Note: the PDK is modified. The flow below ran on ASAP7 with modified .lib files, in which the cells' delays, pin capacitances and power were randomly rescaled. The results are therefore not those of the original ASAP7. The other PDK files (.lef, .gds, wire RC) are unchanged.

<file path="config.mk">
export PLATFORM = asap7
export DESIGN_NAME = seven_segment_mux
export DESIGN_NICKNAME = d
export VERILOG_FILES = /design/src/rtl/seven_segment_mux.sv
export SDC_FILE = /design/constraint.sdc
export NUM_CORES = 1
export LEC_CHECK = 0
export ABC_AREA = 1
export BUFFER_PORTS_ARGS = -buffer_cell BUFx2_ASAP7_75t_R
export CORE_MARGIN = 0.5
export CORE_UTILIZATION = 54
export CORNER = TC
export DETAILED_ROUTE_END_ITERATION = 16
export GPL_ROUTABILITY_DRIVEN = 0
export PLACE_DENSITY = 0.79
export SYNTH_ARGS = -nofsm -noshare
export SYNTH_HDL_FRONTEND = slang
export SYNTH_SLANG_ARGS = --single-unit
export TC_NLDM_LIB_FILES = /design/modified/asap7sc7p5t_AO_RVT_TT_nldm_211120.lib /design/modified/asap7sc7p5t_INVBUF_RVT_TT_nldm_220122.lib /design/modified/asap7sc7p5t_OA_RVT_TT_nldm_211120.lib /design/modified/asap7sc7p5t_SIMPLE_RVT_TT_nldm_211120.lib /design/modified/asap7sc7p5t_SEQ_RVT_TT_nldm_220123.lib
export TNS_END_PERCENT = 100
</file>
<file path="constraint.sdc">
# times in ps, capacitances in fF
create_clock -name clk -period 342 [get_ports clk]
set_input_delay 17.1 -clock clk [delete_from_list [all_inputs] [get_ports clk]]
set_output_delay 17.1 -clock clk [all_outputs]
set_load 1 [all_outputs]
</file>
<file path="src/rtl/seven_segment_mux.sv">
// Time-multiplexed N-digit 7-segment driver: captures a packed hex/BCD word and scans one digit per slot.
// Optional decimal-point path is built only when SEG_MUX_DP_EN is defined.
module seven_segment_mux #(
    parameter int NUM_DIGITS  = 4,
    parameter int REFRESH_DIV = 1000,
    parameter int ACTIVE_LOW  = 0
) (
    input  logic                    clk,
    input  logic                    rst,
    input  logic                    load,
    input  logic [4*NUM_DIGITS-1:0] val_in,
    input  logic                    hex_en,
    input  logic                    blank_lz,
`ifdef SEG_MUX_DP_EN
    input  logic [NUM_DIGITS-1:0]   dp_in,
    output logic                    dp_out,
`endif
    output logic [6:0]              seg_out,
    output logic [NUM_DIGITS-1:0]   digit_en
);

    localparam int PW = (REFRESH_DIV > 1) ? $clog2(REFRESH_DIV) : 1;
    localparam int IW = (NUM_DIGITS > 1) ? $clog2(NUM_DIGITS) : 1;
    localparam logic                  POL     = (ACTIVE_LOW != 0);
    localparam logic [6:0]            SEG_POL = {7{POL}};
    localparam logic [NUM_DIGITS-1:0] EN_POL  = {NUM_DIGITS{POL}};

    logic [PW-1:0]             prescaler_q, prescaler_d;
    logic [IW-1:0]             idx_q, idx_d;
    logic [4*NUM_DIGITS-1:0]   shadow_q, shadow_d;
    logic [6:0]                seg_q, seg_d;
    logic [NUM_DIGITS-1:0]     en_q, en_d;
    logic                      tick;
    logic [3:0]                digit;
    logic                      upper_zero;
    logic                      zero_run;
    logic                      blank;
    logic [NUM_DIGITS-1:0]     onehot;

    function automatic logic [6:0] decode(input logic [3:0] code, input logic hx);
        logic [6:0] s;
        case (code)
            4'h0: s = 7'b1111110;
            4'h1: s = 7'b0110000;
            4'h2: s = 7'b1101101;
            4'h3: s = 7'b1111001;
            4'h4: s = 7'b0110011;
            4'h5: s = 7'b1011011;
            4'h6: s = 7'b1011111;
            4'h7: s = 7'b1110000;
            4'h8: s = 7'b1111111;
            4'h9: s = 7'b1111011;
            4'hA: s = hx ? 7'b1110111 : 7'b0000000;
            4'hB: s = hx ? 7'b0011111 : 7'b0000000;
            4'hC: s = hx ? 7'b1001110 : 7'b0000000;
            4'hD: s = hx ? 7'b0111101 : 7'b0000000;
            4'hE: s = hx ? 7'b1001111 : 7'b0000000;
            default: s = hx ? 7'b1000111 : 7'b0000000;
        endcase
        return s;
    endfunction

    always_comb begin
        tick        = (prescaler_q == PW'(REFRESH_DIV - 1));
        prescaler_d = tick ? '0 : prescaler_q + PW'(1);
        idx_d       = idx_q;
        if (tick) begin
            idx_d = (idx_q == IW'(NUM_DIGITS - 1)) ? '0 : idx_q + IW'(1);
        end
        shadow_d = load ? val_in : shadow_q;

        // Walk from the most significant digit down so upper_zero covers digits i..N-1.
        digit      = '0;
        zero_run   = 1'b0;
        upper_zero = 1'b1;
        onehot     = '0;
        for (int i = NUM_DIGITS - 1; i >= 0; i--) begin
            upper_zero = upper_zero && (shadow_q[4*i +: 4] == 4'h0);
            if (IW'(i) == idx_d) begin
                digit     = shadow_q[4*i +: 4];
                zero_run  = upper_zero;
                onehot[i] = 1'b1;
            end
        end
        blank = blank_lz && (idx_d != '0) && zero_run;

        seg_d = seg_q;
        en_d  = en_q;
        if (tick) begin
            seg_d = (blank ? 7'b0000000 : decode(digit, hex_en)) ^ SEG_POL;
            en_d  = onehot ^ EN_POL;
        end
    end

    always_ff @(posedge clk) begin
        if (rst) begin
            prescaler_q <= '0;
            idx_q       <= IW'(NUM_DIGITS - 1);
            shadow_q    <= '0;
            seg_q       <= SEG_POL;
            en_q        <= EN_POL;
        end else begin
            prescaler_q <= prescaler_d;
            idx_q       <= idx_d;
            shadow_q    <= shadow_d;
            seg_q       <= seg_d;
            en_q        <= en_d;
        end
    end

    assign seg_out  = seg_q;
    assign digit_en = en_q;

`ifdef SEG_MUX_DP_EN
    logic [NUM_DIGITS-1:0] dp_shadow_q, dp_shadow_d;
    logic                  dp_q, dp_d;

    // Decimal point ignores blanking; it only follows the scan position and polarity.
    always_comb begin
        dp_shadow_d = load ? dp_in : dp_shadow_q;
        dp_d        = dp_q;
        if (tick) begin
            dp_d = POL;
            for (int i = 0; i < NUM_DIGITS; i++) begin
                if (IW'(i) == idx_d) dp_d = dp_shadow_q[i] ^ POL;
            end
        end
    end

    always_ff @(posedge clk) begin
        if (rst) begin
            dp_shadow_q <= '0;
            dp_q        <= POL;
        end else begin
            dp_shadow_q <= dp_shadow_d;
            dp_q        <= dp_d;
        end
    end

    assign dp_out = dp_q;
`endif

endmodule

</file>
<file path="asap7_excerpts/config.mk">
# From asap7/config.mk (excerpt)
# A value set with ?= is a default, which the design's own settings replace.
export DONT_USE_CELLS          = *x1p*_ASAP7* *xp*_ASAP7*
export DONT_USE_CELLS          += SDF* ICG*
export IO_PLACER_H             ?= M4
export IO_PLACER_V             ?= M5
export MIN_ROUTING_LAYER       ?= M2
export MIN_CLK_ROUTING_LAYER   ?= M4
export MAX_ROUTING_LAYER       ?= M7
</file>
<file path="asap7_excerpts/tech.lef">
# From asap7/lef/asap7_tech_1x_201209.lef (excerpt)
LAYER M2
  TYPE ROUTING ;
  DIRECTION HORIZONTAL ;
  WIDTH 0.018 ;
  PITCH 0.045 0.036 ;
END M2
LAYER M3
  TYPE ROUTING ;
  DIRECTION VERTICAL ;
  PITCH 0.036 ;
  WIDTH 0.018 ;
END M3
LAYER M4
  TYPE ROUTING ;
  DIRECTION HORIZONTAL ;
  PITCH 0.048 ;
  WIDTH 0.024 ;
END M4
LAYER M5
  TYPE ROUTING ;
  DIRECTION VERTICAL ;
  PITCH 0.048 ;
  WIDTH 0.024 ;
END M5
LAYER M6
  TYPE ROUTING ;
  DIRECTION HORIZONTAL ;
  PITCH 0.064 ;
  WIDTH 0.032 ;
END M6
LAYER M7
  TYPE ROUTING ;
  DIRECTION VERTICAL ;
  PITCH 0.064 ;
  WIDTH 0.032 ;
  TYPE ROUTING ;
  DIRECTION VERTICAL ;
END M7
# From asap7/lef/asap7sc7p5t_28_R_1x_220121a.lef (excerpt)
SITE asap7sc7p5t
  CLASS CORE ;
  SIZE 0.054 BY 0.270 ;
END asap7sc7p5t
</file>
<file path="asap7_excerpts/setRC.tcl">
# From asap7/setRC.tcl (excerpt)
# Resistance in kohm and capacitance in fF, per um of wire. Final timing uses extracted values instead.
set_layer_rc -layer M2 -resistance 4.62311E-02 -capacitance 1.84542E-01
set_layer_rc -layer M3 -resistance 3.63251E-02 -capacitance 1.53955E-01
set_layer_rc -layer M4 -resistance 2.03083E-02 -capacitance 1.89434E-01
set_layer_rc -layer M5 -resistance 1.93005E-02 -capacitance 1.71593E-01
set_layer_rc -layer M6 -resistance 1.18619E-02 -capacitance 1.76146E-01
set_layer_rc -layer M7 -resistance 1.25311E-02 -capacitance 1.47030E-01
set_wire_rc -signal -resistance 3.23151E-02 -capacitance 1.73323E-01
set_wire_rc -clock -resistance 5.13971E-02 -capacitance 1.44549E-01
</file>
<file path="asap7_excerpts/modified/cells.lib">
/* modified .lib (not the original values) */
/* Excerpt of the modified library that the flow read. Cells: for some kinds of gate, the type with
   the most total area after synthesis of run 1. Some cells of the worst setup path after synthesis
   of run 1 are included. Some of that path's arcs have their delay table, with only the index
   points near the path's slews and loads. The other tables are samples, cut to their first index
   points. Units and nominal conditions, the same in each file, are given once. Other cells,
   attributes and tables are omitted. */
/* /design/modified/asap7sc7p5t_AO_RVT_TT_nldm_211120.lib (modified) */
library (asap7sc7p5t_AO_RVT_TT_nldm_211120) {
  delay_model : table_lookup;
  capacitive_load_unit (1,ff);
  leakage_power_unit : "1pW";
  time_unit : "1ps";
  voltage_unit : "1V";
  nom_voltage : 0.7;
  lu_table_template (delay_template_7x7_x1) {
    variable_1 : input_net_transition;
    variable_2 : total_output_net_capacitance;
  }
  cell (AOI21x1_ASAP7_75t_R) {
    area : 0.11664;
    leakage_power () {
      value : 71.097;
    }
    pin (Y) {
      direction : output;
      function : "(!A1 * !B) + (!A2 * !B)";
      timing () {
        related_pin : "A1";
        timing_sense : negative_unate;
        timing_type : combinational;
        cell_rise (delay_template_7x7_x1) {
          index_1 ("5, 10");
          index_2 ("0.36, 0.72");
          values ( \
            "10.1155, 12.0072", \
            "11.6595, 13.5333" \
          );
        }
      }
    }
    pin (A1) {
      direction : input;
      capacitance : 1.16815;
      rise_capacitance : 1.15377;
      fall_capacitance : 1.16815;
    }
    pin (A2) {
      direction : input;
      capacitance : 1.01145;
      rise_capacitance : 1.01145;
      fall_capacitance : 1.01059;
    }
    pin (B) {
      direction : input;
      capacitance : 1.19109;
      rise_capacitance : 1.19109;
      fall_capacitance : 1.18902;
    }
  }
}
/* /design/modified/asap7sc7p5t_INVBUF_RVT_TT_nldm_220122.lib (modified) */
library (asap7sc7p5t_INVBUF_RVT_TT_nldm_211120) {
  lu_table_template (delay_template_7x7_x1) {
    variable_1 : input_net_transition;
    variable_2 : total_output_net_capacitance;
  }
  cell (BUFx2_ASAP7_75t_R) {
    area : 0.0729;
    leakage_power () {
      value : 79.1271;
    }
    pin (Y) {
      direction : output;
      function : "A";
      timing () {
        related_pin : "A";
        timing_sense : positive_unate;
        timing_type : combinational;
        cell_rise (delay_template_7x7_x1) {
          index_1 ("5, 10, 20");
          index_2 ("1.44, 2.88");
          values ( \
            "15.2538, 18.2403", \
            "16.855, 19.7787", \
            "19.7649, 22.7083" \
          );
        }
      }
    }
    pin (A) {
      direction : input;
      capacitance : 0.486194;
      rise_capacitance : 0.486194;
      fall_capacitance : 0.486149;
    }
  }
  cell (INVx1_ASAP7_75t_R) {
    area : 0.04374;
    leakage_power () {
      value : 56.7863;
    }
    pin (Y) {
      direction : output;
      function : "!A";
      timing () {
        related_pin : "A";
        timing_sense : negative_unate;
        timing_type : combinational;
        cell_rise (delay_template_7x7_x1) {
          index_1 ("10, 20, 40");
          index_2 ("0.72, 1.44");
          values ( \
            "12.0051, 16.0299", \
            "15.9986, 21.0707", \
            "21.6521, 28.5641" \
          );
        }
      }
    }
    pin (A) {
      direction : input;
      capacitance : 0.681921;
      rise_capacitance : 0.681921;
      fall_capacitance : 0.681612;
    }
  }
}
/* /design/modified/asap7sc7p5t_OA_RVT_TT_nldm_211120.lib (modified) */
library (asap7sc7p5t_OA_RVT_TT_nldm_211120) {
  lu_table_template (delay_template_7x7_x1) {
    variable_1 : input_net_transition;
    variable_2 : total_output_net_capacitance;
  }
  cell (OA21x2_ASAP7_75t_R) {
    area : 0.10206;
    leakage_power () {
      value : 158.262;
    }
    pin (Y) {
      direction : output;
      function : "(A1 * B) + (A2 * B)";
    }
    pin (A1) {
      direction : input;
      capacitance : 0.615699;
      rise_capacitance : 0.607331;
      fall_capacitance : 0.615699;
    }
    pin (A2) {
      direction : input;
      capacitance : 0.649229;
      rise_capacitance : 0.648156;
      fall_capacitance : 0.649229;
    }
    pin (B) {
      direction : input;
      capacitance : 0.635646;
      rise_capacitance : 0.635646;
      fall_capacitance : 0.627273;
    }
  }
  cell (OAI21x1_ASAP7_75t_R) {
    area : 0.11664;
    pin (Y) {
      direction : output;
      function : "(!A1 * !A2) + (!B)";
      timing () {
        related_pin : "A2";
        timing_sense : negative_unate;
        timing_type : combinational;
        cell_fall (delay_template_7x7_x1) {
          index_1 ("20, 40");
          index_2 ("2.88, 5.76, 11.52");
          values ( \
            "16.9598, 24.7516, 40.3403", \
            "20.8767, 29.3556, 44.8926" \
          );
        }
      }
    }
    pin (A1) {
      direction : input;
      capacitance : 1.23476;
      rise_capacitance : 1.23476;
      fall_capacitance : 1.21773;
    }
    pin (A2) {
      direction : input;
      capacitance : 1.05727;
      rise_capacitance : 1.05727;
      fall_capacitance : 1.05719;
    }
    pin (B) {
      direction : input;
      capacitance : 1.38827;
      rise_capacitance : 1.38589;
      fall_capacitance : 1.38827;
    }
  }
}
/* /design/modified/asap7sc7p5t_SIMPLE_RVT_TT_nldm_211120.lib (modified) */
library (asap7sc7p5t_SIMPLE_RVT_TT_nldm_211120) {
  lu_table_template (delay_template_7x7_x1) {
    variable_1 : input_net_transition;
    variable_2 : total_output_net_capacitance;
  }
  power_lut_template (power_template_7x7_x1) {
    variable_1 : input_transition_time;
    variable_2 : total_output_net_capacitance;
  }
  cell (AND3x1_ASAP7_75t_R) {
    area : 0.08748;
    leakage_power () {
      value : 81.6156;
    }
    pin (Y) {
      direction : output;
      function : "(A * B * C)";
      timing () {
        related_pin : "A";
        timing_sense : positive_unate;
        timing_type : combinational;
        cell_rise (delay_template_7x7_x1) {
          index_1 ("5, 10, 20");
          index_2 ("0.72, 1.44");
          values ( \
            "23.6555, 27.7404", \
            "25.0549, 29.191", \
            "28.1503, 32.1675" \
          );
        }
      }
    }
    pin (A) {
      direction : input;
      capacitance : 0.589755;
      rise_capacitance : 0.589102;
      fall_capacitance : 0.589755;
    }
    pin (B) {
      direction : input;
      capacitance : 0.553015;
      rise_capacitance : 0.553015;
      fall_capacitance : 0.541101;
    }
    pin (C) {
      direction : input;
      capacitance : 0.55229;
      rise_capacitance : 0.55229;
      fall_capacitance : 0.539277;
    }
  }
  cell (NAND2x1_ASAP7_75t_R) {
    area : 0.08748;
    leakage_power () {
      value : 101.271;
    }
    pin (Y) {
      direction : output;
      function : "(!A) + (!B)";
      timing () {
        related_pin : "B";
        timing_sense : negative_unate;
        timing_type : combinational;
        cell_fall (delay_template_7x7_x1) {
          index_1 ("20, 40, 80");
          index_2 ("0.72, 1.44, 2.88");
          values ( \
            "10.9309, 14.0264, 18.9879", \
            "13.807, 18.0821, 24.7888", \
            "17.0998, 22.8851, 32.1218" \
          );
        }
      }
      internal_power () {
        related_pin : "B";
        rise_power (power_template_7x7_x1) {
          index_1 ("5, 10");
          index_2 ("0.72, 1.44");
          values ( \
            "0.155116, 0.161286", \
            "0.149014, 0.153848" \
          );
        }
      }
    }
    pin (A) {
      direction : input;
      capacitance : 0.841656;
      rise_capacitance : 0.841656;
      fall_capacitance : 0.810875;
    }
    pin (B) {
      direction : input;
      capacitance : 0.841781;
      rise_capacitance : 0.840517;
      fall_capacitance : 0.841781;
    }
  }
  cell (NOR2x1_ASAP7_75t_R) {
    area : 0.08748;
    leakage_power () {
      value : 86.1659;
    }
    pin (Y) {
      direction : output;
      function : "(!A * !B)";
      timing () {
        related_pin : "B";
        timing_sense : negative_unate;
        timing_type : combinational;
        cell_fall (delay_template_7x7_x1) {
          index_1 ("20, 40");
          index_2 ("0.72, 1.44");
          values ( \
            "11.6821, 14.8341", \
            "15.2783, 19.5744" \
          );
        }
      }
      internal_power () {
        related_pin : "B";
        rise_power (power_template_7x7_x1) {
          index_1 ("5, 10");
          index_2 ("0.72, 1.44, 2.88");
          values ( \
            "0.260012, 0.265108, 0.26877", \
            "0.251769, 0.25961, 0.261785" \
          );
        }
      }
    }
    pin (A) {
      direction : input;
      capacitance : 0.791074;
      rise_capacitance : 0.761357;
      fall_capacitance : 0.791074;
    }
    pin (B) {
      direction : input;
      capacitance : 0.803572;
      rise_capacitance : 0.803572;
      fall_capacitance : 0.801621;
    }
  }
  cell (OR3x1_ASAP7_75t_R) {
    area : 0.08748;
    leakage_power () {
      value : 77.0535;
    }
    pin (Y) {
      direction : output;
      function : "(A) + (B) + (C)";
      timing () {
        related_pin : "A";
        timing_sense : positive_unate;
        timing_type : combinational;
        cell_rise (delay_template_7x7_x1) {
          index_1 ("5, 10");
          index_2 ("0.72, 1.44");
          values ( \
            "13.8369, 17.0196", \
            "15.5796, 18.7563" \
          );
        }
      }
    }
    pin (A) {
      direction : input;
      capacitance : 0.520528;
      rise_capacitance : 0.520528;
      fall_capacitance : 0.518683;
    }
    pin (B) {
      direction : input;
      capacitance : 0.486695;
      rise_capacitance : 0.476734;
      fall_capacitance : 0.486695;
    }
    pin (C) {
      direction : input;
      capacitance : 0.486946;
      rise_capacitance : 0.476056;
      fall_capacitance : 0.486946;
    }
  }
  cell (XNOR2x2_ASAP7_75t_R) {
    area : 0.16038;
    leakage_power () {
      value : 238.902;
    }
    pin (Y) {
      direction : output;
      function : "(A * B) + (!A * !B)";
      timing () {
        related_pin : "A";
        timing_sense : positive_unate;
        timing_type : combinational;
        when : "B";
        cell_rise (delay_template_7x7_x1) {
          index_1 ("5, 10, 20");
          index_2 ("1.44, 2.88");
          values ( \
            "27.2598, 31.8603", \
            "28.6971, 33.297", \
            "31.4956, 36.0803" \
          );
        }
      }
    }
    pin (A) {
      direction : input;
      capacitance : 0.778124;
      rise_capacitance : 0.774714;
      fall_capacitance : 0.778124;
    }
    pin (B) {
      direction : input;
      capacitance : 0.752278;
      rise_capacitance : 0.752278;
      fall_capacitance : 0.668616;
    }
  }
}
/* /design/modified/asap7sc7p5t_SEQ_RVT_TT_nldm_220123.lib (modified) */
library (asap7sc7p5t_SEQ_RVT_TT_nldm_220123) {
  lu_table_template (delay_template_7x7) {
    variable_1 : input_net_transition;
    variable_2 : total_output_net_capacitance;
  }
  power_lut_template (passive_power_template_7x1) {
    variable_1 : input_transition_time;
  }
  cell (DFFHQNx1_ASAP7_75t_R) {
    area : 0.2916;
    leakage_power () {
      value : 126.355;
    }
    pin (QN) {
      direction : output;
      function : "IQN";
      timing () {
        related_pin : "CLK";
        timing_sense : non_unate;
        timing_type : rising_edge;
        cell_rise (delay_template_7x7) {
          index_1 ("5, 10");
          index_2 ("0.72, 1.44, 2.88, 5.76");
          values ( \
            "39.3839, 43.4771, 50.1437, 61.3221", \
            "40.8335, 44.9313, 51.5994, 62.7762" \
          );
        }
      }
    }
    pin (CLK) {
      direction : input;
      capacitance : 0.507968;
      rise_capacitance : 0.50768;
      fall_capacitance : 0.507968;
      internal_power () {
        when : "(!D * !QN)";
        fall_power (passive_power_template_7x1) {
          index_1 ("5, 10, 20");
          values ( \
            "0.614006, 0.610333, 0.604021" \
          );
        }
      }
    }
    pin (D) {
      direction : input;
      capacitance : 0.59794;
      rise_capacitance : 0.59794;
      fall_capacitance : 0.594605;
    }
    ff (IQN,IQNN) {
      clocked_on : "CLK";
      next_state : "!D";
    }
  }
}
</file>
# results with the modified .lib
=== Word level (Yosys, flattened, before mapping) ===
Index checks and enable logic that the tools add are counted.

* Add/subtract/negate cells: 2
* Equality and inequality tests: 19
* Multiplexer cells: 22
* Reductions and logical operators: 13

{| class="wikitable"
|+ Operator list
! cell !! count
|-
| 7-bit case mux with 15 select lines || 1
|-
| 7-bit 2-to-1 mux || 5
|-
| 4-bit equality test (second input constant) || 7
|-
| 4-bit zero test || 5
|-
| 4-bit by 3-bit equality test with 1-bit output (second input constant) || 4
|-
| 4-bit 2-to-1 mux || 4
|-
| 10-bit by 1-bit adder with 10-bit output (second input constant) || 1
|-
| 10-bit equality test (second input constant) || 1
|-
| 4-bit by 2-bit equality test with 1-bit output (second input constant) || 2
|-
| 1-bit 2-to-1 mux || 8
|-
| 6-bit 2-to-1 mux || 1
|-
| 1-bit logical AND || 5
|-
| 5-bit 2-to-1 mux || 1
|-
| 2-bit equality test (first input constant) || 2
|-
| 4-bit by 1-bit equality test with 1-bit output (second input constant) || 1
|-
| 2-bit 2-to-1 mux || 2
|-
| 2-bit by 1-bit adder with 2-bit output (second input constant) || 1
|-
| 1-bit by 2-bit equality test with 1-bit output (first input constant) || 1
|-
| 2-bit equality test (second input constant) || 1
|-
| 2-bit zero test || 1
|-
| 2-bit nonzero test || 1
|-
| 2-bit OR reduction || 1
|}

* Bits in registers: 39
* Word-level logic and storage cells: 61

=== Logic depth before layout (Yosys ltp) ===
Gate-level depths: netlist of run 1.

* Depth after elaboration: 11
* Depth in mapped cells: 17

=== Worst setup path before layout of run 1 ===
Ideal clock, no wire load.

* Path type: register to register
* Start: register prescaler_q[0]
* End: register seg_q[4] (netlist: seg_out[4])
* Library setup time: 17.9 ps
* Arrival time: 366.4 ps
* Path slack: -42.3 ps
* Stages on the path, launching flop included: 17
* Buffers on the path: 0
* Period minus slack after synthesis: 384.3 ps
* Cell sequence: DFFHQNx1 NOR2x2 INVx3 NOR2x2 NAND2x2 OAI21x1 NOR2x1 NAND2x1 NAND2x1 NOR3x2 NOR2x1 NAND2x1 INVx1 NOR2x1 NAND2x1 NOR2x1 OAI21x1

* Cells in the longest elaborated chain, start to end: 10
* Elaborated cells between the ends (all ways): 34

{| class="wikitable"
|+ RTL lines
! element !! line !! text
|-
| start, declared || 28 || <nowiki>logic [PW-1:0] prescaler_q, prescaler_d;</nowiki>
|-
| start signal, assigned || 103 || <nowiki>prescaler_q <= prescaler_d;</nowiki>
|-
| 10-bit equality test (*) || 64 || <nowiki>tick = (prescaler_q == PW'(REFRESH_DIV - 1));</nowiki>
|-
| 2-bit 2-to-1 mux || 67 || <nowiki>if (tick) begin</nowiki>
|-
| 2-bit equality test || 79 || <nowiki>if (IW'(i) == idx_d) begin</nowiki>
|-
| 4-bit 2-to-1 mux (4 in series) || 79 ||
|-
| 4-bit equality test, or another cell as far along || 42 || <nowiki>case (code)</nowiki>
|-
| 7-bit case mux with 15 select lines || 42 ||
|-
| 7-bit 2-to-1 mux || 90 || <nowiki>seg_d = (blank ? 7'b0000000 : decode(digit, hex_en)) ^ SEG_POL;</nowiki>
|-
| end signal, assigned || 106 || <nowiki>seg_q <= seg_d;</nowiki>
|-
| end, declared || 31 || <nowiki>logic [6:0] seg_q, seg_d;</nowiki>
|}

Every way passes the cells marked *; elsewhere a longest branch is shown, timed or not.
A chain may end at the register's enable or synchronous reset.

=== Worst setup path after layout of run 1 ===
* Start: register prescaler_q[2]
* End: register seg_q[0] (netlist: seg_out[0])

Same word-level chain as after synthesis.

=== Cells and area after synthesis of run 1, for the excerpt's cell types ===
{| class="wikitable"
|+ Instances and area
! cell !! count !! total area (µm²)
|-
| DFFHQNx1 || 39 || 11.372
|-
| NOR2x1 || 42 || 3.674
|-
| NAND2x1 || 40 || 3.499
|-
| OA21x2 || 32 || 3.266
|-
| INVx1 || 46 || 2.012
|-
| OAI21x1 || 15 || 1.750
|-
| AOI21x1 || 9 || 1.050
|-
| AND3x1 || 7 || 0.612
|-
| BUFx2 || 5 || 0.364
|-
| XNOR2x2 || 1 || 0.160
|-
| OR3x1 || 1 || 0.087
|-
| types not in the excerpt (17) || 83 || 11.037
|-
| all cells || 320 || 38.885
|}

=== Worst setup path after synthesis of run 1, arc by arc ===
Ideal clock, no wire load.

* Path type: register to register
* Clock arrival at the launching flip-flop: 0.0 ps

{| class="wikitable"
|+ Arcs
! cell !! arc !! edge in and out !! input transition (ps) !! fanout !! load capacitance (fF) !! arc delay (ps) !! arrival at the output (ps)
|-
| DFFHQNx1 || CLK to QN || rise to rise || 0.0 || 3 || 2.87 || 48.6 || 48.6
|-
| NOR2x2 || A to Y || rise to fall || 31.1 || 3 || 3.57 || 20.8 || 69.4
|-
| INVx3 || A to Y || fall to rise || 22.1 || 3 || 2.77 || 17.7 || 87.2
|-
| NOR2x2 || B to Y || rise to fall || 19.5 || 5 || 5.14 || 18.8 || 105.9
|-
| NAND2x2 || A to Y || fall to rise || 25.7 || 8 || 6.07 || 29.2 || 135.2
|-
| OAI21x1 || A2 to Y || rise to fall || 38.3 || 4 || 3.91 || 23.6 || 158.7
|-
| NOR2x1 || B to Y || fall to rise || 30.9 || 4 || 4.25 || 30.5 || 189.2
|-
| NAND2x1 || B to Y || rise to fall || 45.2 || 1 || 0.81 || 14.8 || 204.0
|-
| NAND2x1 || A to Y || fall to rise || 17.4 || 1 || 2.10 || 21.9 || 226.0
|-
| NOR3x2 || A to Y || rise to fall || 28.2 || 5 || 4.61 || 21.8 || 247.8
|-
| NOR2x1 || B to Y || fall to rise || 28.6 || 3 || 3.55 || 26.9 || 274.8
|-
| NAND2x1 || B to Y || rise to fall || 38.2 || 2 || 1.71 || 18.9 || 293.7
|-
| INVx1 || A to Y || fall to rise || 22.3 || 1 || 0.76 || 16.9 || 310.6
|-
| NOR2x1 || A to Y || rise to fall || 18.6 || 1 || 0.84 || 13.7 || 324.3
|-
| NAND2x1 || B to Y || fall to rise || 14.0 || 2 || 1.61 || 16.4 || 340.7
|-
| NOR2x1 || B to Y || rise to fall || 23.7 || 1 || 1.06 || 13.9 || 354.6
|-
| OAI21x1 || A2 to Y || fall to rise || 15.1 || 1 || 0.60 || 11.8 || 366.4
|}

* Arrival time: 366.4 ps
* Data required time: 324.1 ps
* Path slack: -42.3 ps

# results with the modified .lib
==> results of run 1 <==
[worst reg2reg max path, stage delays in order (launching register included)]
cell	delay (ps)
DFFHQNx1	55
INVx2	15
BUFx3	20
NAND3x2	17
BUFx3	21
OAI21x1	12
NAND2x2	26
BUFx3	24
NOR3x1	11
NOR2x1	16
AOI21x1	25
NAND2x2	31
NAND2x2	15
INVx2	13
NOR2x1	16
AND2x2	29
AOI21x1	13
[routing by layer]
metal	part of all wire (%)	vias to the layer above	global-route usage, %
M1	-	1282	-
M2	37	1559	22.8
M3	55	106	23.8
M4	6.4	13	2.44
M5	1.3	0	1.96
M6	0	0	0
M7	0	-	0
[repair_timing]
action / CTS / global route
hold buffers: 31 / 0
resized for setup: 13 / 2
endpoints found under the hold margin: 17 / 0
endpoints found under the setup margin: 7 / 7
setup buffers: 6 / 4
pin swaps: 21 / 10
[power by group]
group	leakage (nW)	internal, mW	total, mW	switching [mW]
Clock	0.482	0.0185	0.0704	0.0519
Sequential	4.77	0.148	0.152	0.00410
Combinational	33.5	0.0325	0.0645	0.0319
Total	38.8	0.199	0.287	0.0879
[registers in the layout (all words and copies together) (netlist names)]
register     count
prescaler_q     10
digit_en         4
idx_q            2
shadow_q        16
seg_out          7
[logic make-up (layout without fill, tap and decap cells)]
group | count (synthesis) | after routing
AO/OA/AOI/OAI | 71 | 71
XOR/XNOR | 1 | 1
buffers and inverters | 61 | 190
flip-flops | 39 | 39
AND/OR/NAND/NOR | 148 | 148
[Yosys cell counts (all sizes together)]
library cell  instances  area, um^2
AND2                  6       0.525
AND3                  7       0.612
AND4                  2       0.204
AND5                  1       0.117
AO21                  8       0.700
AO32                  4       0.467
AOI21                 9        1.05
BUF                   8       0.685
DFFHQN               39        11.4
INV                  53        2.43
NAND2                48        4.67
NAND3                20        3.34
NOR2                 49        4.69
NOR3                 14        2.38
OA21                 32        3.27
OA211                 2       0.233
OAI21                15        1.75
OAI22                 1       0.146
OR3                   1      0.0875
XNOR2                 1       0.160
[final cells by class]
type	instances	area [um^2]
fillers	358	18.4
inverters	53	2.48
repair buffers	129	10.6
clock buffers	5	0.365
clock inverters	3	0.233
flip-flops and latches	39	11.4
multi-input cells	220	25.2
well taps	62	1.81
[metrics by stage]
stage,power (mW),area (um^2),instances
4_1_cts,0.287,51.7,507
6_report,0.287,52.1,511
3_3_place_gp,0.215,47.4,462
3_5_place_dp,0.215,47.4,462
5_1_grt,0.294,52.1,511
2_1_floorplan,0.200,38.9,320
[how the worst max path moves through the flow]
stage,slack [ps],startpoint,end,cells past startpoint
2_1_floorplan,-42,prescaler_q[0]$_SDFF_PP0_,seg_out[4]$_SDFFE_PP0P_,16
3_3_place_gp,-28,prescaler_q[2]$_SDFF_PP0_,seg_out[0]$_SDFFE_PP0P_,16
3_5_place_dp,-34,prescaler_q[2]$_SDFF_PP0_,seg_out[0]$_SDFFE_PP0P_,16
4_1_cts,-30,prescaler_q[7]$_SDFF_PP0_,seg_out[6]$_SDFFE_PP0P_,16
5_1_grt,-44,prescaler_q[2]$_SDFF_PP0_,seg_out[4]$_SDFFE_PP0P_,17
6_report,-28,prescaler_q[2]$_SDFF_PP0_,seg_out[0]$_SDFFE_PP0P_,16
==> qor.csv, run 1 <==
stage,metric,value,unit
run_status,status,finished with violations,
run_status,violated checks,negative setup slack,
route,ANT nets after route,0,
setup_path,CP max stage delay,55,ps
route,DRC,0,
run,max-cap violations,0,
grt,first-pass GRT wire length,1210,um
layout,share of cells above drive strength 1,48.1,%
pwr,Power Dens Cells,5510,mW/mm^2
floorplan,Starting Density,55.1,%
floorplan,DIE WIDTH,9.49,um
floorplan,die area,90.0,um^2
route,wire length on M2,265,um
synthesis,"Avg Cell Area, Syn",0.122,um^2
setup_path,capturing point of the worst reg2reg path,seg_out[0]$_SDFFE_PP0P_,
setup_path,Worst Path Arrival,408,ps
setup_path,r2r setup slk,-28,ps
synthesis,simple-gate area share of the yosys netlist,42.7,%
layout,"commonest non-fill, non-tap cell in the layout",BUFx2,
route,post-DR wirelength/cell,1.40,um
timing,fin crit share,108,%
place,Setup WS pre-CTS,-34.1,ps
synthesis,Compound-Gate Fraction of Synth Area,19.6,%
synthesis,count of state elements after synthesis,39,
setup_path,crit-path max FO,7,
layout,final core utilization,73.9,%
min_path,Hold Startpoint,rst,
synthesis,Syn Inst Count,320,
route,vias post-DR,2960,
synthesis,sequential share of the synthesized area,29.2,%
timing,skew final,5.24,ps
clock_network,CTS root buf,BUFx2,
setup_path,Critical Path End Type,flop,
clock_network,CTS H-tree depth,2,
timing,Finish-stage setup viols,7,
setup_path,worst path bufs/invs,5,
synthesis,Mapped Nets,341,
setup_path,RR Startpoint,prescaler_q[2]$_SDFF_PP0_,
timing,RSZ-0062 raised after global routing,yes,
grt,largest net degree at the start of global routing,22,
floorplan,Top Ports,32,
synthesis,XOR/XNOR Fraction of Synth Area,0.412,%
min_path,Worst Hold End,seg_out[6]$_SDFFE_PP0P_,
setup_path,CP required,379,ps
synthesis,post-synthesis cell type count,28,
layout,Total Nets Final,469,
route,M4 WL,46,um
layout,Area growth syn-to-layout,33.9,%
clock_network,CTS tree,done,
floorplan,Die H,9.49,um
min_path,Hold Path Stages,3,
setup_path,startpoint types,flop,
timing,final setup margin,-28.4,ps
layout,diode count,0,
place,post-DP HPWL,548,um
setup_path,Top delay family on crit path,simple AND/OR/NAND/NOR gates,
floorplan,core region area,70.5,um^2
timing,Worst Max-Slew Pin Slew,174,ps
timing,min Tclk post-route,370,ps
timing,Fin. Hold Viols,0,
route,drt pass-1 iters,3,
synthesis,fraction of the mapped netlist area in adder cells,0,%
floorplan,Core Rows,31,
setup_path,critical path cell sequence,"INVx2, BUFx3, NAND3x2, BUFx3, OAI21x1, NAND2x2, BUFx3, NOR3x1, NOR2x1, AOI21x1, NAND2x2, NAND2x2, INVx2, NOR2x1, AND2x2, AOI21x1",
clock_network,CTS Sinks,39,
min_path,Min-Delay Path Class,in -> reg,
grt,number of global-route vias before repair,2867,
grt,gr ovfl total,0,
route,Via density,5.79,
synthesis,Yosys warnings,1,
pwr,Leak,38.8,nW
timing,max-slew violations,0,
place,I/O Buffers,31,
route,final WL,717,um
clock_network,clk slew on worst S/H paths,37,ps
setup_path,r2r worst-path depth,16,
clock_network,Skew-Pair Late Insertion Delay,51,ps
timing,hold_ws,0.412,ps
grt,GRT Total Usage,10.6,%
clock_network,clock buffer depth,2,
timing,Max-slew headroom,45.7,%
layout,most frequent cells in the layout,"67 x BUFx2, 62 x BUFx3, 43 x INVx1",
timing,setup TNS,-185,ps
pwr,Worst VDD drop,1.77,mV
route,M3 Routed Length,395,um
synthesis,largest family of logic cells by synthesized area,simple AND/OR/NAND/NOR gates,
timing,Fmax,2700,MHz
setup_path,WS Path Type,reg -> reg,
route,DR iter-0 viols,58,
setup_path,"Max stage delay cell, worst path",DFFHQNx1,
clock_network,Num CTS Buffers,5,
synthesis,Post-Syn Area,38.9,um^2
(Power assumes the default switching activity.)
==> inputs of run 2 (changes only) <==
--- a/config.mk
+++ b/config.mk
@@ -9,9 +9,9 @@
 export BUFFER_PORTS_ARGS = -buffer_cell BUFx2_ASAP7_75t_R
 export CORE_MARGIN = 0.5
-export CORE_UTILIZATION = 54
+export CORE_UTILIZATION = 55
 export CORNER = TC
 export DETAILED_ROUTE_END_ITERATION = 16
 export GPL_ROUTABILITY_DRIVEN = 0
-export PLACE_DENSITY = 0.79
+export PLACE_DENSITY = 0.77
 export SYNTH_ARGS = -nofsm -noshare
 export SYNTH_HDL_FRONTEND = slang
==> constraint.sdc (replaced) <==
# times in ps, capacitances in fF
create_clock -name clk -period 460 [get_ports clk]
set_input_delay 23 -clock clk [delete_from_list [all_inputs] [get_ports clk]]
set_output_delay 23 -clock clk [all_outputs]
set_load 10 [all_outputs]
# results with the modified .lib
==> qor.csv, run 2 (synthesis results as in run 1) <==
stage,metric,value,unit
run_status,status,"finished, final reports clean",
setup_path,CP startpoint,prescaler_q[0]$_SDFF_PP0_,
grt,number of global-route vias before repair,2455,
pwr,clock share of power,25.5,%
route,Via density,6.10,
route,DRC,0,
clock_network,Skew-Pair Late Insertion Delay,49,ps
setup_path,capturing point of the worst reg2reg path,seg_out[4]$_SDFFE_PP0P_,
grt,M2 GRT Util,21.9,%
pwr,combinational share of power,19.2,%
setup_path,Top delay family on crit path,simple AND/OR/NAND/NOR gates,
route,DR iter-0 viols,30,
floorplan,Core Rows,30,
route,vias post-DR,2615,
setup_path,startpoint types,flop,
pwr,Worst VDD drop,1.55,mV
min_path,Min-Delay Path Class,in -> reg,
layout,final core utilization,65.5,%
clock_network,clk slew on worst S/H paths,37,ps
grt,GR Util M3,19.2,%
clock_network,Post-CTS Setup Repair Bufs,0,
setup_path,worst path bufs/invs,2,
grt,gr ovfl total,0,
setup_path,r2r worst-path depth,16,
floorplan,DIE WIDTH,9.41,um
timing,max-slew violations,0,
floorplan,Starting Density,57.7,%
layout,max reg flops,16,
timing,Fmax,2340,MHz
pwr,sw frac,29.5,%
timing,fin crit share,92.9,%
route,final WL,625,um
grt,largest net degree at the start of global routing,22,
layout,"commonest non-fill, non-tap cell in the layout",BUFx2,
setup_path,WS Path Type,reg -> reg,
grt,GRT Total Usage,9.42,%
clock_network,hold buffer count at CTS,15,
timing,hold_ws,5.17,ps
setup_path,Critical Path End Type,flop,
clock_network,cells resized by post-CTS repair,0,
floorplan,die area,88.5,um^2
clock_network,CTS tree,done,
pwr,Power Dens Cells,4630,mW/mm^2
timing,Finish-stage setup viols,0,
timing,skew final,5.15,ps
floorplan,core region area,67.4,um^2
layout,Total Nets Final,389,
timing,RSZ-0062 raised after global routing,no,
setup_path,Worst Path Arrival,463,ps
clock_network,CTS root buf,BUFx2,
place,post-DP HPWL,507,um
place,I/O Buffers,31,
setup_path,crit-path max FO,8,
pwr,total power,0.204,mW
clock_network,clock buffer depth,2,
setup_path,CP required,495,ps
setup_path,critical path cell sequence,"NOR2x2, INVx3, NOR2x2, NAND2x2, OAI21x1, NOR2x1, NAND2x1, NAND2x1, NOR3x2, NOR2x1, NAND2x1, INVx1, NOR2x1, NAND2x1, NOR2x1, OAI21x1",
route,ANT nets after route,0,
timing,min Tclk post-route,427,ps
grt,busiest grt layer,M2,
setup_path,Worst path depth,16,
timing,Fin. Hold Viols,0,
layout,most frequent cells in the layout,"53 x BUFx2, 46 x INVx1, 42 x NOR2x1",
layout,Area growth syn-to-layout,13.5,%
pwr,Sequential Power Share,55.4,%
timing,Worst Max-Slew Pin Slew,228,ps
layout,diode count,0,
clock_network,Num CTS Buffers,5,
layout,Largest Register,shadow_q,
clock_network,CTS Sinks,39,
clock_network,CTS H-tree depth,2,
pwr,Leak,29.8,nW
layout,share of cells above drive strength 1,33.1,%
timing,Max-slew headroom,28.7,%
pwr,Int Power,0.144,mW
grt,M4 usage,2.10,%
setup_path,r2r setup slk,33,ps
route,drt pass-1 iters,3,
setup_path,"Max stage delay cell, worst path",DFFHQNx1,
setup_path,RR Startpoint,prescaler_q[0]$_SDFF_PP0_,
timing,setup TNS,0,ps
floorplan,Die H,9.41,um
pwr,Psw,0.0602,mW
setup_path,CP max stage delay,59,ps
route,post-DR wirelength/cell,1.46,um
grt,first-pass GRT wire length,1060,um
run,max-cap violations,0,
setup_path,CP Capture Point,seg_out[4]$_SDFFE_PP0P_,
floorplan,Top Ports,32,
## run 2: final cells by class
cell class | count | area [um^2]
Timing Repair Buffer | 49 | 3.59
Fill cell | 413 | 23.2
Tap cell | 60 | 1.75
Multi-Input combinational cell | 220 | 24.4
Clock inverter | 2 | 0.146
Clock buffer | 6 | 0.467
Sequential cell | 39 | 11.4
Inverter | 53 | 2.43
## run 2: tightest hold or removal path, stage by stage
cell and delay (ps):
BUFx2 13, BUFx2 15, OA21x2 21
## run 2: how the worst min path moves through the flow
stage	endpoint	depth (start not counted)	startpoint
after floorplan	shadow_q[0]$_SDFFE_PP0P_	1	val_in[0]
after global placement	seg_out[3]$_SDFFE_PP0P_	1	seg_out[3]$_SDFFE_PP0P_
after detailed placement	seg_out[3]$_SDFFE_PP0P_	1	seg_out[3]$_SDFFE_PP0P_
after CTS	shadow_q[9]$_SDFFE_PP0P_	2	val_in[9]
after global routing	shadow_q[5]$_SDFFE_PP0P_	3	val_in[5]
final	shadow_q[5]$_SDFFE_PP0P_	3	val_in[5]
## run 2: power groups by stage
stage	registers, mW	logic (mW)	clock network, mW
after floorplan	0.117	0.0313	0
after global placement	0.118	0.0367	0
after detailed placement	0.118	0.0370	0
after CTS	0.113	0.0391	0.0522
after global routing	0.113	0.0412	0.0561
final	0.113	0.0392	0.0520
## run 2: metrics by stage
| stage | std cells | area, um^2 | setup WS [ps] |
|---|---|---|---|
| after detailed placement | 404 | 42.3 | 36.4 |
| final | 429 | 44.1 | 32.6 |
| after floorplan | 320 | 38.9 | 75.7 |
| after global placement | 404 | 42.3 | 44.5 |
| after CTS | 427 | 44.0 | 33.6 |
| after global routing | 429 | 44.1 | 10.5 |
## run 2: routing by layer
metal / wire [um] / part of all wire, %
M2: 262 / 42
M5: 12 / 1.9
M7: 0 / 0
M6: 0 / 0
M4: 35 / 5.6
M3: 315 / 50
==> inputs of run 3 (changes only) <==
Settings changed: CELL_PAD_IN_SITES_DETAIL_PLACEMENT from default to 1, CELL_PAD_IN_SITES_GLOBAL_PLACEMENT from default to 2, CORE_UTILIZATION 55 to 41, PLACE_DENSITY 0.77 to default, PLACE_DENSITY_LB_ADDON from default to 0.1.
# results with the modified .lib
==> qor.csv, run 3 (synthesis results as in run 1) <==
stage,metric,value,unit
layout,share of cells above drive strength 1,34.8,%
grt,first-pass GRT wire length,1150,um
clock_network,Skew-Pair Late Insertion Delay,50,ps
clock_network,CTS root buf,BUFx2,
setup_path,r2r setup slk,34,ps
min_path,Hold Startpoint,val_in[11],
grt,number of global-route vias before repair,2575,
setup_path,r2r worst-path depth,16,
layout,Largest Register,shadow_q,
route,final WL,687,um
floorplan,Top Ports,32,
timing,min Tclk post-route,426,ps
route,DR iter-0 viols,30,
place,post-DP HPWL,571,um
setup_path,startpoint types,flop,
clock_network,CTS tree,done,
route,post-DR wirelength/cell,1.53,um
timing,RSZ-0062 raised after global routing,no,
min_path,Worst Hold End,shadow_q[11]$_SDFFE_PP0P_,
run,max-cap violations,0,
clock_network,clk slew on worst S/H paths,37,ps
layout,Total Nets Final,399,
layout,Fillers,666,
grt,GRT Total Usage,7.95,%
floorplan,Core Rows,35,
floorplan,core region area,91.3,um^2
timing,max-slew violations,0,
layout,"commonest non-fill, non-tap cell in the layout",BUFx2,
route,ANT nets after route,0,
clock_network,CTS Sinks,39,
timing,Fin. Hold Viols,0,
pwr,Leak,30.3,nW
min_path,Min-Delay Path Class,in -> reg,
setup_path,Critical Path End Type,flop,
floorplan,die area,115,um^2
floorplan,DIE WIDTH,10.7,um
route,drt pass-1 iters,3,
setup_path,capturing point of the worst reg2reg path,seg_out[4]$_SDFFE_PP0P_,
layout,diode count,0,
timing,Max-slew headroom,32.7,%
timing,Worst Max-Slew Pin Slew,215,ps
floorplan,Die H,10.7,um
clock_network,Num CTS Buffers,5,
layout,Area growth syn-to-layout,16.2,%
grt,gr ovfl total,0,
clock_network,cells resized by post-CTS repair,0,
setup_path,RR Startpoint,prescaler_q[0]$_SDFF_PP0_,
timing,fin crit share,92.6,%
place,I/O Buffers,31,
layout,Storage cell area,11.4,um^2
route,DRC,0,
pwr,Power Dens Cells,4540,mW/mm^2
clock_network,CTS H-tree depth,2,
floorplan,Starting Density,42.6,%
setup_path,crit-path max FO,8,
route,vias post-DR,2612,
run_status,status,"finished, final reports clean",
timing,Fmax,2350,MHz
layout,area of the multi-input gates,24.4,um^2
timing,skew final,5.41,ps
setup_path,CP required,496,ps
pwr,total power,0.205,mW
layout,max reg flops,16,
timing,setup TNS,0,ps
setup_path,WS Path Type,reg -> reg,
clock_network,Post-CTS Setup Repair Bufs,0,
min_path,Hold Path Stages,3,
timing,Finish-stage setup viols,0,
setup_path,Worst Path Arrival,462,ps
route,Via density,5.82,
grt,largest net degree at the start of global routing,22,
layout,most frequent cells in the layout,"61 x BUFx2, 46 x INVx1, 42 x NOR2x1",
pwr,Worst VDD drop,1.28,mV
clock_network,clock buffer depth,2,
## run 3: cell count changes in the layout (fill, tap and decap cells not counted), sizes merged
cell,change
BUF,+9
INV,+1
## run 3: how the worst max path moves through the flow
stage / startpoint / endpoint / cells after the start
after global placement: prescaler_q[0]$_SDFF_PP0_ / seg_out[5]$_SDFFE_PP0P_ / 16
after CTS: prescaler_q[0]$_SDFF_PP0_ / seg_out[5]$_SDFFE_PP0P_ / 16
final: prescaler_q[0]$_SDFF_PP0_ / seg_out[4]$_SDFFE_PP0P_ / 16
after global routing: prescaler_q[0]$_SDFF_PP0_ / seg_out[5]$_SDFFE_PP0P_ / 16
after floorplan: prescaler_q[0]$_SDFF_PP0_ / seg_out[4]$_SDFFE_PP0P_ / 16
after detailed placement: prescaler_q[0]$_SDFF_PP0_ / seg_out[5]$_SDFFE_PP0P_ / 16
## run 3: per-layer routing
| layer | GRT usage (%) | routed length [um] |
|---|---|---|
| M7 | 0 | 0 |
| M6 | 0 | 0 |
| M5 | 2.05 | 12 |
| M4 | 1.76 | 34 |
| M3 | 16.4 | 342 |
| M2 | 18.3 | 297 |
## run 3: timing repair
item | in CTS | in global routing
hold buffers | 17 | 8
hold endpoints to repair | 17 | 8
endpoints found under the setup margin | 0 | 0
## run 3: through the flow
stage	hold WS, ps	worst slack [ps]	instance area (um^2)	cells	util [%]
finish	5.19	33.9	45.2	449	49.5
global route	0.0852	9.54	45.2	449	49.5
CTS	1.62	31.9	44.6	441	48.8
detailed placement	46.4	35.6	42.8	416	46.8
global placement	46.5	39.3	42.8	416	46.8
floorplan	34.2	75.7	38.9	320	-
## run 3: worst max-delay path, stage by stage, from the launching register on
cell and delay [ps]:
DFFHQNx1 59, NOR2x2 22, INVx3 19, NOR2x2 21, NAND2x2 34, OAI21x1 26
NOR2x1 34, NAND2x1 17, NAND2x1 26, NOR3x2 25, NOR2x1 29, NAND2x1 20
INVx1 18, NOR2x1 14, NAND2x1 17, NOR2x1 15, OAI21x1 12
## run 3: final cells by class
cell class	count	share of cell area, %
Multi-Input combinational cell	220	54.0
Sequential cell	39	25.2
Timing Repair Buffer	59	9.62
Inverter	53	5.39
Tap cell	70	4.52
Clock buffer	5	0.807
Clock inverter	3	0.516
## run 3: report_power, final
group / total [mW] / switching (mW) / internal [mW]
logic: 0.0404 / 0.0218 / 0.0186
registers: 0.113 / 0.00312 / 0.110
clock network: 0.0517 / 0.0377 / 0.0140
